--- src/rtl/load_store_unit.sv ---
// rtl/load_store_unit.sv - data-memory load/store responder with alignment check and bus timeout
//
// Purpose: takes one load/store request per instruction. An illegal request
// raises misalign_err. A legal request runs a word-aligned valid/ready bus
// transfer while the core is stalled. A load returns sign- or zero-extended data.
//
// Ports:
//   clk, rst           clock, synchronous active-high reset
//   req_valid          core request strobe
//   store_load_sel     0 store, 1 load
//   funct3             width/sign (B, H, W, BU, HU)
//   addr, wdata        byte address, right-aligned store data
//   stall              core pipeline hold
//   rdata, rdata_valid extended load result, completion pulse
//   misalign_err       illegal request pulse
//   bus_err            bus timeout pulse
//   bus_valid, bus_we, bus_addr, bus_wdata, bus_wstrb   bus request side
//   bus_ready, bus_rdata                                bus response side
module load_store_unit #(
  parameter int ADDR_W         = 32,
  parameter int TIMEOUT_CYCLES = 255
) (
  input  logic              clk,
  input  logic              rst,
  input  logic              req_valid,
  input  logic              store_load_sel,
  input  logic [2:0]        funct3,
  input  logic [ADDR_W-1:0] addr,
  input  logic [31:0]       wdata,
  output logic              stall,
  output logic [31:0]       rdata,
  output logic              rdata_valid,
  output logic              misalign_err,
  output logic              bus_err,
  output logic              bus_valid,
  output logic              bus_we,
  output logic [ADDR_W-1:0] bus_addr,
  output logic [31:0]       bus_wdata,
  output logic [3:0]        bus_wstrb,
  input  logic              bus_ready,
  input  logic [31:0]       bus_rdata
);

  localparam int CW = $clog2(TIMEOUT_CYCLES) + 1;
  localparam logic [CW-1:0] CNT_LIMIT = CW'(TIMEOUT_CYCLES - 1);

  typedef enum logic [1:0] {IDLE, BUS, DONE, ERR} state_t;

  state_t        state;
  logic [CW-1:0] cnt;
  logic [2:0]    f3_q;
  logic [1:0]    lane_q;
  logic          illegal;
  logic [31:0]   st_data;
  logic [3:0]    st_strb;
  logic [7:0]    ld_byte;
  logic [15:0]   ld_half;
  logic [31:0]   ld_data;

  // Reserved encodings, unsigned stores, and unaligned halves or words are rejected.
  always_comb begin
    illegal = 1'b0;
    if (funct3 == 3'b011 || funct3 == 3'b110 || funct3 == 3'b111) illegal = 1'b1;
    if (!store_load_sel && funct3[2]) illegal = 1'b1;
    if (funct3[1:0] == 2'b01 && addr[0]) illegal = 1'b1;
    if (funct3[1:0] == 2'b10 && addr[1:0] != 2'b00) illegal = 1'b1;
  end

  // Store data is replicated across all lanes, so the strobe alone picks the bytes.
  always_comb begin
    st_data = wdata;
    st_strb = 4'b1111;
    case (funct3[1:0])
      2'b00: begin
        st_data = {4{wdata[7:0]}};
        st_strb = 4'b0001 << addr[1:0];
      end
      2'b01: begin
        st_data = {2{wdata[15:0]}};
        st_strb = addr[1] ? 4'b1100 : 4'b0011;
      end
      default: ;
    endcase
  end

  // Load extraction uses the lane and width latched at request time.
  always_comb begin
    case (lane_q)
      2'd0:    ld_byte = bus_rdata[7:0];
      2'd1:    ld_byte = bus_rdata[15:8];
      2'd2:    ld_byte = bus_rdata[23:16];
      default: ld_byte = bus_rdata[31:24];
    endcase
    ld_half = lane_q[1] ? bus_rdata[31:16] : bus_rdata[15:0];
    case (f3_q)
      3'b000:  ld_data = {{24{ld_byte[7]}}, ld_byte};
      3'b001:  ld_data = {{16{ld_half[15]}}, ld_half};
      3'b100:  ld_data = {24'd0, ld_byte};
      3'b101:  ld_data = {16'd0, ld_half};
      default: ld_data = bus_rdata;
    endcase
  end

  // Stall rises in the accept cycle itself so the core cannot advance past the access.
  assign stall = (state == BUS) || (state == IDLE && req_valid && !illegal);

  always_ff @(posedge clk) begin
    if (rst) begin
      state        <= IDLE;
      cnt          <= '0;
      f3_q         <= '0;
      lane_q       <= '0;
      rdata        <= '0;
      rdata_valid  <= 1'b0;
      misalign_err <= 1'b0;
      bus_err      <= 1'b0;
      bus_valid    <= 1'b0;
      bus_we       <= 1'b0;
      bus_addr     <= '0;
      bus_wdata    <= '0;
      bus_wstrb    <= '0;
    end else begin
      rdata_valid  <= 1'b0;
      misalign_err <= 1'b0;
      bus_err      <= 1'b0;
      case (state)
        IDLE: begin
          if (req_valid) begin
            if (illegal) begin
              state        <= ERR;
              misalign_err <= 1'b1;
            end else begin
              state     <= BUS;
              bus_valid <= 1'b1;
              bus_we    <= !store_load_sel;
              bus_addr  <= {addr[ADDR_W-1:2], 2'b00};
              bus_wdata <= st_data;
              bus_wstrb <= store_load_sel ? 4'b0000 : st_strb;
              f3_q      <= funct3;
              lane_q    <= addr[1:0];
              cnt       <= '0;
            end
          end
        end
        BUS: begin
          // A handshake in the final timeout cycle still completes normally.
          if (bus_ready) begin
            state       <= DONE;
            bus_valid   <= 1'b0;
            rdata_valid <= 1'b1;
            if (!bus_we) rdata <= ld_data;
          end else if (cnt == CNT_LIMIT) begin
            state     <= DONE;
            bus_valid <= 1'b0;
            bus_err   <= 1'b1;
            rdata     <= '0;
          end else begin
            cnt <= cnt + 1'b1;
          end
        end
        DONE:    state <= IDLE;
        ERR:     state <= IDLE;
        default: state <= IDLE;
      endcase
    end
  end

endmodule

--- config.mk ---
export PLATFORM = asap7
export DESIGN_NAME = load_store_unit
export DESIGN_NICKNAME = d
export VERILOG_FILES = /design/src/rtl/load_store_unit.sv
export SDC_FILE = /design/constraint.sdc
export NUM_CORES = 1
export LEC_CHECK = 0
export BUFFER_PORTS_ARGS = -buffer_cell BUFx2_ASAP7_75t_R
export CORE_UTILIZATION = 50
export CORNER = BC
export CTS_BUF_LIST = BUFx8_ASAP7_75t_R
export CTS_CLUSTER_DIAMETER = 50
export DETAILED_ROUTE_END_ITERATION = 10
export HOLD_SLACK_MARGIN = 8.0
export PLACE_DENSITY = 0.77
export SLEW_MARGIN = 20
export SYNTH_ARGS = -nofsm -noshare
export SYNTH_HDL_FRONTEND = slang
export SYNTH_SLANG_ARGS = --single-unit
--- constraint.sdc ---
# times in ps, capacitances in fF
create_clock -name clk -period 390 [get_ports clk]
set_input_delay 39 -clock clk [delete_from_list [all_inputs] [get_ports clk]]
set_output_delay 39 -clock clk [all_outputs]
set_load 10 [all_outputs]
==> metrics.csv, run 1 <==
metric;value;unit
result of the run;complete, no violations;
Congestion Overflow GR;0;
CTS root buffer;BUFx8;
fraction of power spent switching nets;0.334;
maximum buffer depth of the clock tree;2;
All-Layer GR Usage;0.105;
total clock buffers created by CTS;17;
maximum resistive drop on vdd;4010;µV
horizontal die dimension;15.4;µm
register share of total power;0.407;
max-slew violation total from the final report;0;
most frequently used cell type in the post-synthesis netlist;INVx1;
Detailed Route Iter0 Violations;146;
average cell area after synthesis;0.123;µm²
clock skew after layout;3.00;ps
clock sink count;119;
Hold Buf Count CTS;0;
number of nets in the layout;1017;
Register Area;34.7;µm²
Post-CTS Resized;0;
transition time of the tightest slew-check pin;204;ps
Placement Rows;49;
max-cap violation count;0;
Clk network pwr share;0.353;
combinational group share of total power;0.240;
Critical Path RT;351;ps
ys flop type;DFFHQNx1;
H-tree levels;4;
final hold vios;0;
router iterations before antenna repair;4;
Worst Setup Path Type;flop to primary output;
Internal Dissipation;842;µW
cell-by-cell trace of the critical path;AND3x1 > OAI21x1 > BUFx3 > NAND2x1 > BUFx2;
clock tree from TritonCTS;done;
share of flip-flops with an asynchronous set or reset after synthesis;0;
setup repair after global routing missed its margin;no;
post-place instance area;105;µm²
slowest stage cell on the critical path;DFFHQNx1;
detailed-route via count;7219;
Boundary Pins;210;
part of the cycle the worst path needs;0.755;
vertical extent of the die;15.4;µm
min-delay worst type;primary input to flop;
vias per cell;7.05;
switching power;423;µW
area growth from synthesis to final layout;21.8;%
Final Hold Slack;10.7;ps
most numerous cell types in the synthesized netlist;INVx1 (130), DFFHQNx1 (119), OA211x2 (70);
Netlist cell types;33;
reg2reg setup slack;128;ps
share of the synthesized area in the top cell type;0.385;
Final Wtd Congestion;0.609;
total power divided by cell area;11500;mW/mm²
CP startpoint kind;flop;
multi-input combinational cell area;45.6;µm²
cell type contributing the most total cell area after synthesis;DFFHQNx1;
fin crit period;294;ps
global-route wire length before repair;3280;µm
Core Box Area;177;µm²
maximum fanout count along the critical path;20;
cell area after synthesis;90.1;µm²
maximum clock rate;3400;MHz
clock transition at the register clock pins on the worst setup and hold paths after CTS;13;ps
sequential area share after synthesis;0.385;
half-perimeter wire length after detailed placement;1560;µm
leakage power;71.0;nW
count of nets left with antenna violations after detail routing;0;
total negative slack for setup checks;0;ps
delay of the slowest cell on the worst path;51;ps
Yosys reg bits;119;
share of final-layout standard cells stronger than drive strength 1;0.506;
final design area excluding fillers;110;µm²
worst skew pair latency;47;ps
Die Footprint;238;µm²
arrival time at the worst endpoint;255;ps
number of global-route vias before repair;6723;
DRC violation count after routing;0;
final routed wirelength across all metal layers;2080;µm
number of warnings reported in the yosys synthesis log;1;
dominant cells by area after synthesis;DFFHQNx1 (39%), OA211x2 (9.1%), INVx1 (6.3%);
sort of element at the end of the critical path;primary output;
# diodes;0;
Max transition margin;0.363;
Gate Count Post-Synth;731;
Post-CTS Repair Setup Buffers;0;
Pwr Total;1.26;mW
Buffers on Ports;207;
post-detailed-route wirelength per cell;2.03;µm
Starting Density;0.509;
number of setup violations in the final report;0;
fill count;981;
maximum number of pins on one net before global-route repair;65;
==> layout make-up <==
cell class              count  share of cell area
multi-input cells         429               0.415
flip-flops and latches    119               0.316
repair buffers            214               0.144
inverters                 130              0.0519
clock buffers              17              0.0271
well taps                  98              0.0260
clock inverters            15              0.0191
tie cells                   2            0.000797
==> state kept, by name, summed over array words and instances, names as in the netlist <==
name / count
bus_wdata: 32
bus_addr: 30
state: 2
bus_wstrb: 4
rdata_valid: 1
f3_q: 3
rdata: 32
cnt: 9
bus_err: 1
bus_valid: 1
lane_q: 2
bus_we: 1
misalign_err: 1
==> metrics by stage <==
stage | setup WS, ps | utilization | instances
2_1_floorplan | 159 | - | 732
3_3_place_gp | 126 | 0.591 | 992
3_5_place_dp | 121 | 0.591 | 992
4_1_cts | 98.4 | 0.620 | 1024
5_1_grt | 87.1 | 0.620 | 1024
6_report | 95.5 | 0.620 | 1024
==> power by group through the flow <==
stage	clock network, mW	logic [mW]	registers [mW]
3_5_place_dp	0	0.302	0.530
4_1_cts	0.451	0.303	0.515
2_1_floorplan	0	0.240	0.526
3_3_place_gp	0	0.301	0.529
6_report	0.447	0.303	0.515
5_1_grt	0.468	0.313	0.516
==> layout by cell type, fill, tap and decap left out, drive strengths merged, types with 12 or more instances in the layout <==
| cell type | instances |
|---|---|
| BUF | 231 |
| INV | 142 |
| DFFHQN | 119 |
| OA211 | 70 |
| AND2 | 61 |
| OR2 | 57 |
| NOR2 | 29 |
| AND3 | 23 |
| NAND2 | 23 |
| AO21 | 22 |
| AO32 | 20 |
| OR3 | 19 |
| OA31 | 17 |
| OA21 | 15 |
| AO22 | 12 |
| OR4 | 12 |
==> cells by family (layout without fill, tap and decap cells) <==
| group | after synthesis | after routing | share of synthesized area |
|---|---|---|---|
| AO/OA/AOI/OAI | 198 | 198 | 0.275 |
| buffers and inverters | 182 | 376 | 0.108 |
| flip-flops | 119 | 119 | 0.385 |
| AND/OR/NAND/NOR | 230 | 230 | 0.229 |
| other | 1 | 2 | 0.000485 |
| XOR/XNOR | 1 | 1 | 0.00178 |
==> metal layers <==
metal  wire, µm  GRT usage  vias up
M3          921      0.189      507
M5          157     0.0540        0
M2          788      0.240     3705
M7            0          0        -
M4          210     0.0372      175
M6            0          0        0
M1            -          -     2832
==> worst paths after layout <==
path / start / to / depth (start not counted)
setup / recovery: state[0] / stall / 5
hold / removal: addr[1] / bus_wstrb[3] / 3
setup reg to reg: lane_q[1] / rdata[25] / 8
hold reg to reg: bus_wstrb[3] / bus_wstrb[3] / 1
==> worst max-delay path: cells and delay by family, from the launching register on <==
| family | cells | cell delay [ps] |
|---|---|---|
| DFF | 1 | 51 |
| AOI/OAI and AO/OA | 1 | 36 |
| buffers and inverters | 2 | 63 |
| and+or+nand+nor | 2 | 49 |
No activity file was read; power rests on OpenSTA's default activity.
==> run 2: changes to the inputs <==
- clock period: 390 -> 280 ps (I/O delays scaled with it)
==> run 2 against run 1 <==
  * Sequential power is 39% higher
  * Die area stayed put
  * Routed wire length is 0.34% lower
  * Cell count is 2.1% higher
  * Non-clock buffer count is 21 higher
  * Power is 38% higher
  * Critical path type unchanged
  * Largest cell class unchanged
==> metrics.csv, run 2 (synthesized netlist as in run 1, its figures left out) <==
metric;value;unit;change
most frequent cells in the layout;BUFx2 (219), INVx1 (130), DFFHQNx1 (119);;
total clock buffers created by CTS;17;;unchanged
final core area utilization;0.625;;+0.00551
arrival time at the worst endpoint;228;ps;-27 ps
share of final-layout standard cells stronger than drive strength 1;0.517;;+0.0109
detailed-route via count;7203;;-0.22%
leakage power;72.4;nW;+2.0%
worst skew pair latency;46;ps;about the same
clock transition at the register clock pins on the worst setup and hold paths after CTS;12;ps;about the same
slowest stage cell on the critical path;DFFHQNx1;;
clock tree from TritonCTS;done;;
vias per cell;6.89;;-2.2%
maximum buffer depth of the clock tree;2;;unchanged
Post-CTS Resized;0;;unchanged
vertical extent of the die;15.4;µm;unchanged
Buffers on Ports;207;;unchanged
Critical Path RT;252;ps;-99 ps
total negative slack for setup checks;0;ps;unchanged
# diodes;0;;unchanged
Detailed Route Iter0 Violations;213;;+46%
Detail Route M3 WL;929;µm;+0.87%
router iterations before antenna repair;6;;+2
final hold vios;0;;unchanged
fin crit period;256;ps;
switching power;572;µW;+35%
count of nets left with antenna violations after detail routing;0;;unchanged
Post-CTS Repair Setup Buffers;0;;unchanged
Congestion Overflow GR;0;;unchanged
sort of element at the end of the critical path;primary output;;
CP startpoint kind;flop;;
maximum number of pins on one net before global-route repair;64;;-1.5%
total power divided by cell area;15700;mW/mm²;+36%
register share of total power;0.410;;+0.003
Die Footprint;238;µm²;unchanged
wire length on M4;215;µm;+2.4%
Placement Rows;49;;unchanged
maximum clock rate;3900;MHz;
half-perimeter wire length after detailed placement;1580;µm;+0.90%
Core Box Area;177;µm²;unchanged
clock sink count;119;;unchanged
part of the cycle the worst path needs;0.915;;
post-detailed-route wirelength per cell;1.98;µm;-2.3%
global-route wire length before repair;3310;µm;+0.88%
combinational group share of total power;0.248;;+0.008
number of setup violations in the final report;0;;unchanged
Top Registers;bus_wdata: 32 flops, rdata: 32 flops, bus_addr: 30 flops;;
maximum resistive drop on vdd;4920;µV;+23%
number of global-route vias before repair;6833;;+1.6%
fraction of power spent switching nets;0.328;;-0.00614
Internal Dissipation;1.17;mW;+39%
most common cell after layout, fill and taps aside;BUFx2;;
Boundary Pins;210;;unchanged
Max transition margin;0.763;;+0.400
final routed wirelength across all metal layers;2070;µm;-0.34%
number of nets in the layout;1038;;+2.1%
transition time of the tightest slew-check pin;75.8;ps;-128 ps
min-delay worst type;primary input to flop;;
Hold Buf Count CTS;12;;+12
horizontal die dimension;15.4;µm;unchanged
Final Hold Slack;11.2;ps;+0.525 ps
DRC violation count after routing;0;;unchanged
All-Layer GR Usage;0.106;;+0.000378
setup repair after global routing missed its margin;no;;
area growth from synthesis to final layout;22.9;%;
Final Wtd Congestion;0.613;;+0.79%
delay of the slowest cell on the worst path;50;ps;about the same
max-cap violation count;0;;unchanged
H-tree levels;4;;unchanged
clock skew after layout;2.56;ps;-0.442 ps
Worst Setup Path Type;flop to primary output;;
result of the run;complete, no violations;;
Clk network pwr share;0.342;;-0.011
CTS root buffer;BUFx8;;
maximum fanout count along the critical path;22;;+10%
cell-by-cell trace of the critical path;AND3x1 > OAI21x1 > BUFx3 > NAND2x1 > BUFx2;;
max-slew violation total from the final report;0;;unchanged
Starting Density;0.509;;unchanged
wire length on M2;768;µm;-2.5%
run 2: cell types whose count changed in the layout (fill, tap and decap cells not counted), sizes merged:
cell     change
INV          +3
BUF         +21
CKINVDC      -3
run 2: cell type report:
type	count	area, µm²
Sequential cell	119	34.7
Inverter	130	5.70
Clock inverter	15	1.30
Tie cell	2	0.0875
Multi-Input combinational cell	429	45.6
Tap cell	98	2.86
Fill cell	1003	66.4
Clock buffer	17	2.97
Timing Repair Buffer	235	17.5
run 2: final timing paths:
check | start | slack, ps | cells past startpoint | end
max | state[0] | 24 | 5 | stall
min | funct3[0] | 11 | 2 | f3_q[0]
max reg2reg | f3_q[1] | 70 | 6 | rdata[18]
min reg2reg | bus_wstrb[2] | 36 | 1 | bus_wstrb[2]
run 2: metal layers:
metal | GRT usage | part of all wire
M7 | 0 | 0
M2 | 0.239 | 0.37
M5 | 0.0551 | 0.075
M3 | 0.193 | 0.45
M4 | 0.0331 | 0.10
M6 | 0 | 0
run 2: power by group through the flow:
| stage | logic, mW | registers [mW] | clock network, mW |
|---|---|---|---|
| 2_1_floorplan | 0.334 | 0.732 | 0 |
| 3_3_place_gp | 0.427 | 0.734 | 0 |
| 3_5_place_dp | 0.427 | 0.734 | 0 |
| 4_1_cts | 0.432 | 0.714 | 0.600 |
| 5_1_grt | 0.446 | 0.715 | 0.623 |
| 6_report | 0.431 | 0.714 | 0.596 |
run 2: stage by stage:
step                setup slack, ps  std cells  power, mW  cell area [µm²]
CTS                            25.0       1045       1.75              111
detailed placement             70.5       1001       1.16              106
global route                   14.6       1045       1.78              111
floorplan                      63.5        732       1.07             90.1
finish                         23.8       1045       1.74              111
global placement               72.6       1001       1.16              106
run 2: critical path: cells and delay by family, from the launching register on:
kind | cells | cell delay, ps
flip-flops | 1 | 50
AO/OA/AOI/OAI | 1 | 16
buffers and inverters | 2 | 57
AND/OR/NAND/NOR | 2 | 49
==> run 3: changes to the inputs <==
- CAP_MARGIN: default -> 20
- MAX_ROUTING_LAYER: default -> M5
- PLACE_DENSITY: 0.77 -> 0.78
==> run 3 against run 2 <==
  * Utilization up 0.30 points
  * First-iteration DRC count up 0.94%
  * Critical path type unchanged
  * Routed wire length up 1.6%
  * Non-clock buffer count down 2
  * Critical path depth unchanged
==> metrics.csv, run 3 (synthesized netlist as in run 1, its figures left out) <==
metric;value;unit;change
count of nets left with antenna violations after detail routing;0;;unchanged
Post-CTS Resized;0;;unchanged
Worst Setup Path Type;flop to primary output;;
clock tree from TritonCTS;done;;
part of the cycle the worst path needs;0.924;;+0.00936
most frequent cells in the layout;BUFx2 (218), INVx1 (129), DFFHQNx1 (119);;
max-slew violation total from the final report;0;;unchanged
horizontal die dimension;15.4;µm;unchanged
reg2reg setup slack;69;ps;about the same
worst path setup slack after routing;21.2;ps;-2.62 ps
final hold vios;0;;unchanged
capture instance of the worst register-to-register path;rdata[28];;
cell-by-cell trace of the critical path;AND3x1 > OAI21x1 > BUFx3 > NAND2x1 > BUFx2;;
Final Hold Slack;10.2;ps;-1.07 ps
Critical Path RT;252;ps;about the same
Starting Density;0.509;;unchanged
clock skew after layout;5.51;ps;+2.95 ps
clock transition at the register clock pins on the worst setup and hold paths after CTS;12;ps;about the same
Die Footprint;238;µm²;unchanged
total negative slack for setup checks;0;ps;unchanged
fin crit period;259;ps;+2.62 ps
Final Wtd Congestion;0.644;;+5.0%
Cells after DPL;1000;;-0.10%
All-Layer GR Usage;0.138;;+0.0322
H-tree levels;4;;unchanged
detailed-route via count;7216;;+0.18%
start point of the critical path;state[0];;
total clock buffers created by CTS;17;;unchanged
Top Registers;bus_wdata: 32 flops, rdata: 32 flops, bus_addr: 30 flops;;
post-detailed-route wirelength per cell;2.02;µm;+1.8%
number of nets in the layout;1036;;-0.19%
capture point of the critical path;stall;;
half-perimeter wire length after detailed placement;1590;µm;+0.71%
delay of the slowest cell on the worst path;50;ps;about the same
CP startpoint kind;flop;;
setup repair after global routing missed its margin;no;;
CTS root buffer;BUFx8;;
CP Buf/Inv Count;2;;unchanged
max-cap violation count;0;;unchanged
Placement Rows;49;;unchanged
number of setup violations in the final report;0;;unchanged
maximum clock rate;3860;MHz;-1.0%
Detailed Route Iter0 Violations;215;;+0.94%
slowest stage cell on the critical path;DFFHQNx1;;
worst flop-to-flop path startpoint;f3_q[1];;
most common cell after layout, fill and taps aside;BUFx2;;
maximum buffer depth of the clock tree;2;;unchanged
Pwr Total;1.79;mW;+2.7%
fill count;973;;-3.0%
worst setup slack before clock tree synthesis;63.1;ps;-7.41 ps
Boundary Pins;210;;unchanged
DRC violation count after routing;0;;unchanged
arrival time at the worst endpoint;231;ps;+3 ps
number of cells in the finished layout apart from fillers;1043;;-0.19%
global-route wire length before repair;3300;µm;-0.39%
vertical extent of the die;15.4;µm;unchanged
gate family responsible for the most delay along the worst path;buffers and inverters;;
sort of element at the end of the critical path;primary output;;
leakage power;72.5;nW;+0.15%
maximum fanout count along the critical path;24;;+9.1%
worst skew pair latency;49;ps;+3 ps
total power divided by cell area;16100;mW/mm²;+2.2%
Core Box Area;177;µm²;unchanged
final routed wirelength across all metal layers;2100;µm;+1.6%
transition time of the tightest slew-check pin;90.7;ps;+14.9 ps
# diodes;0;;unchanged
result of the run;complete, no violations;;
share of final-layout standard cells stronger than drive strength 1;0.517;;about the same
maximum number of pins on one net before global-route repair;62;;-3.1%
min-delay worst type;primary input to flop;;
Max transition margin;0.716;;-0.0467
clock sink count;119;;unchanged
router iterations before antenna repair;4;;-2
maximum resistive drop on vdd;5340;µV;+8.5%
vias per cell;6.92;;+0.37%
number of global-route vias before repair;6813;;-0.29%
Worst R2R Path Depth;6;;unchanged
Buffers on Ports;207;;unchanged
area growth from synthesis to final layout;23.5;%;
Congestion Overflow GR;0;;unchanged
CP Depth;5;;unchanged
## run 3: area by class of cell
| cell class | instances | area, µm² | area share |
|---|---|---|---|
| Inverter | 130 | 5.70 | 0.0512 |
| Clock inverter | 14 | 1.87 | 0.0168 |
| Tap cell | 98 | 2.86 | 0.0257 |
| Timing Repair Buffer | 233 | 17.3 | 0.156 |
| Clock buffer | 18 | 3.15 | 0.0283 |
| Multi-Input combinational cell | 429 | 45.6 | 0.410 |
| Sequential cell | 119 | 34.7 | 0.312 |
| Tie cell | 2 | 0.0875 | 0.000786 |
## run 3: per-stage QoR
step	utilization	cell area [µm²]
after floorplan	-	90.1
after global placement	0.595	105
after detailed placement	0.595	105
after CTS	0.628	111
after global routing	0.628	111
final	0.628	111
## run 3: worst register-to-register path, stage by stage, from the launching register on
cell and delay, ps:
DFFHQNx1 36, BUFx3 23, INVx1 35, OR4x1 36, AOI211x1 12, BUFx3 29
OA31x2 32
## run 3: routing by layer
layer  wire, µm  global-route usage  part of all wire  vias up
M7            0                   -                 0        -
M6            0                   -                 0        0
M5          164              0.0510             0.078        0
M4          208              0.0362             0.099      164
M3          957               0.201              0.45      499
M2          774               0.233              0.37     3683
M1            -                   -                 -     2870
## run 3: worst min-delay path by stage
stage,endpoint,cells past startpoint,start,slack [ps]
floorplan,bus_wstrb[3],2,addr[1],33
global route,f3_q[0],2,funct3[0],9
global placement,bus_we,1,bus_we,35
CTS,f3_q[0],2,funct3[0],9
finish,f3_q[0],2,funct3[0],10
detailed placement,bus_wstrb[2],1,bus_wstrb[2],35
## run 3: power by group
part,switching (mW),internal [mW]
Clock,0.315,0.328
Sequential,0.0165,0.697
Combinational,0.265,0.167
## run 3: timing repair
action / 4_1_cts / 5_1_grt
hold buffers: 11 / 0
endpoints found under the hold margin: 12 / 0
setup buffers: 0 / 0
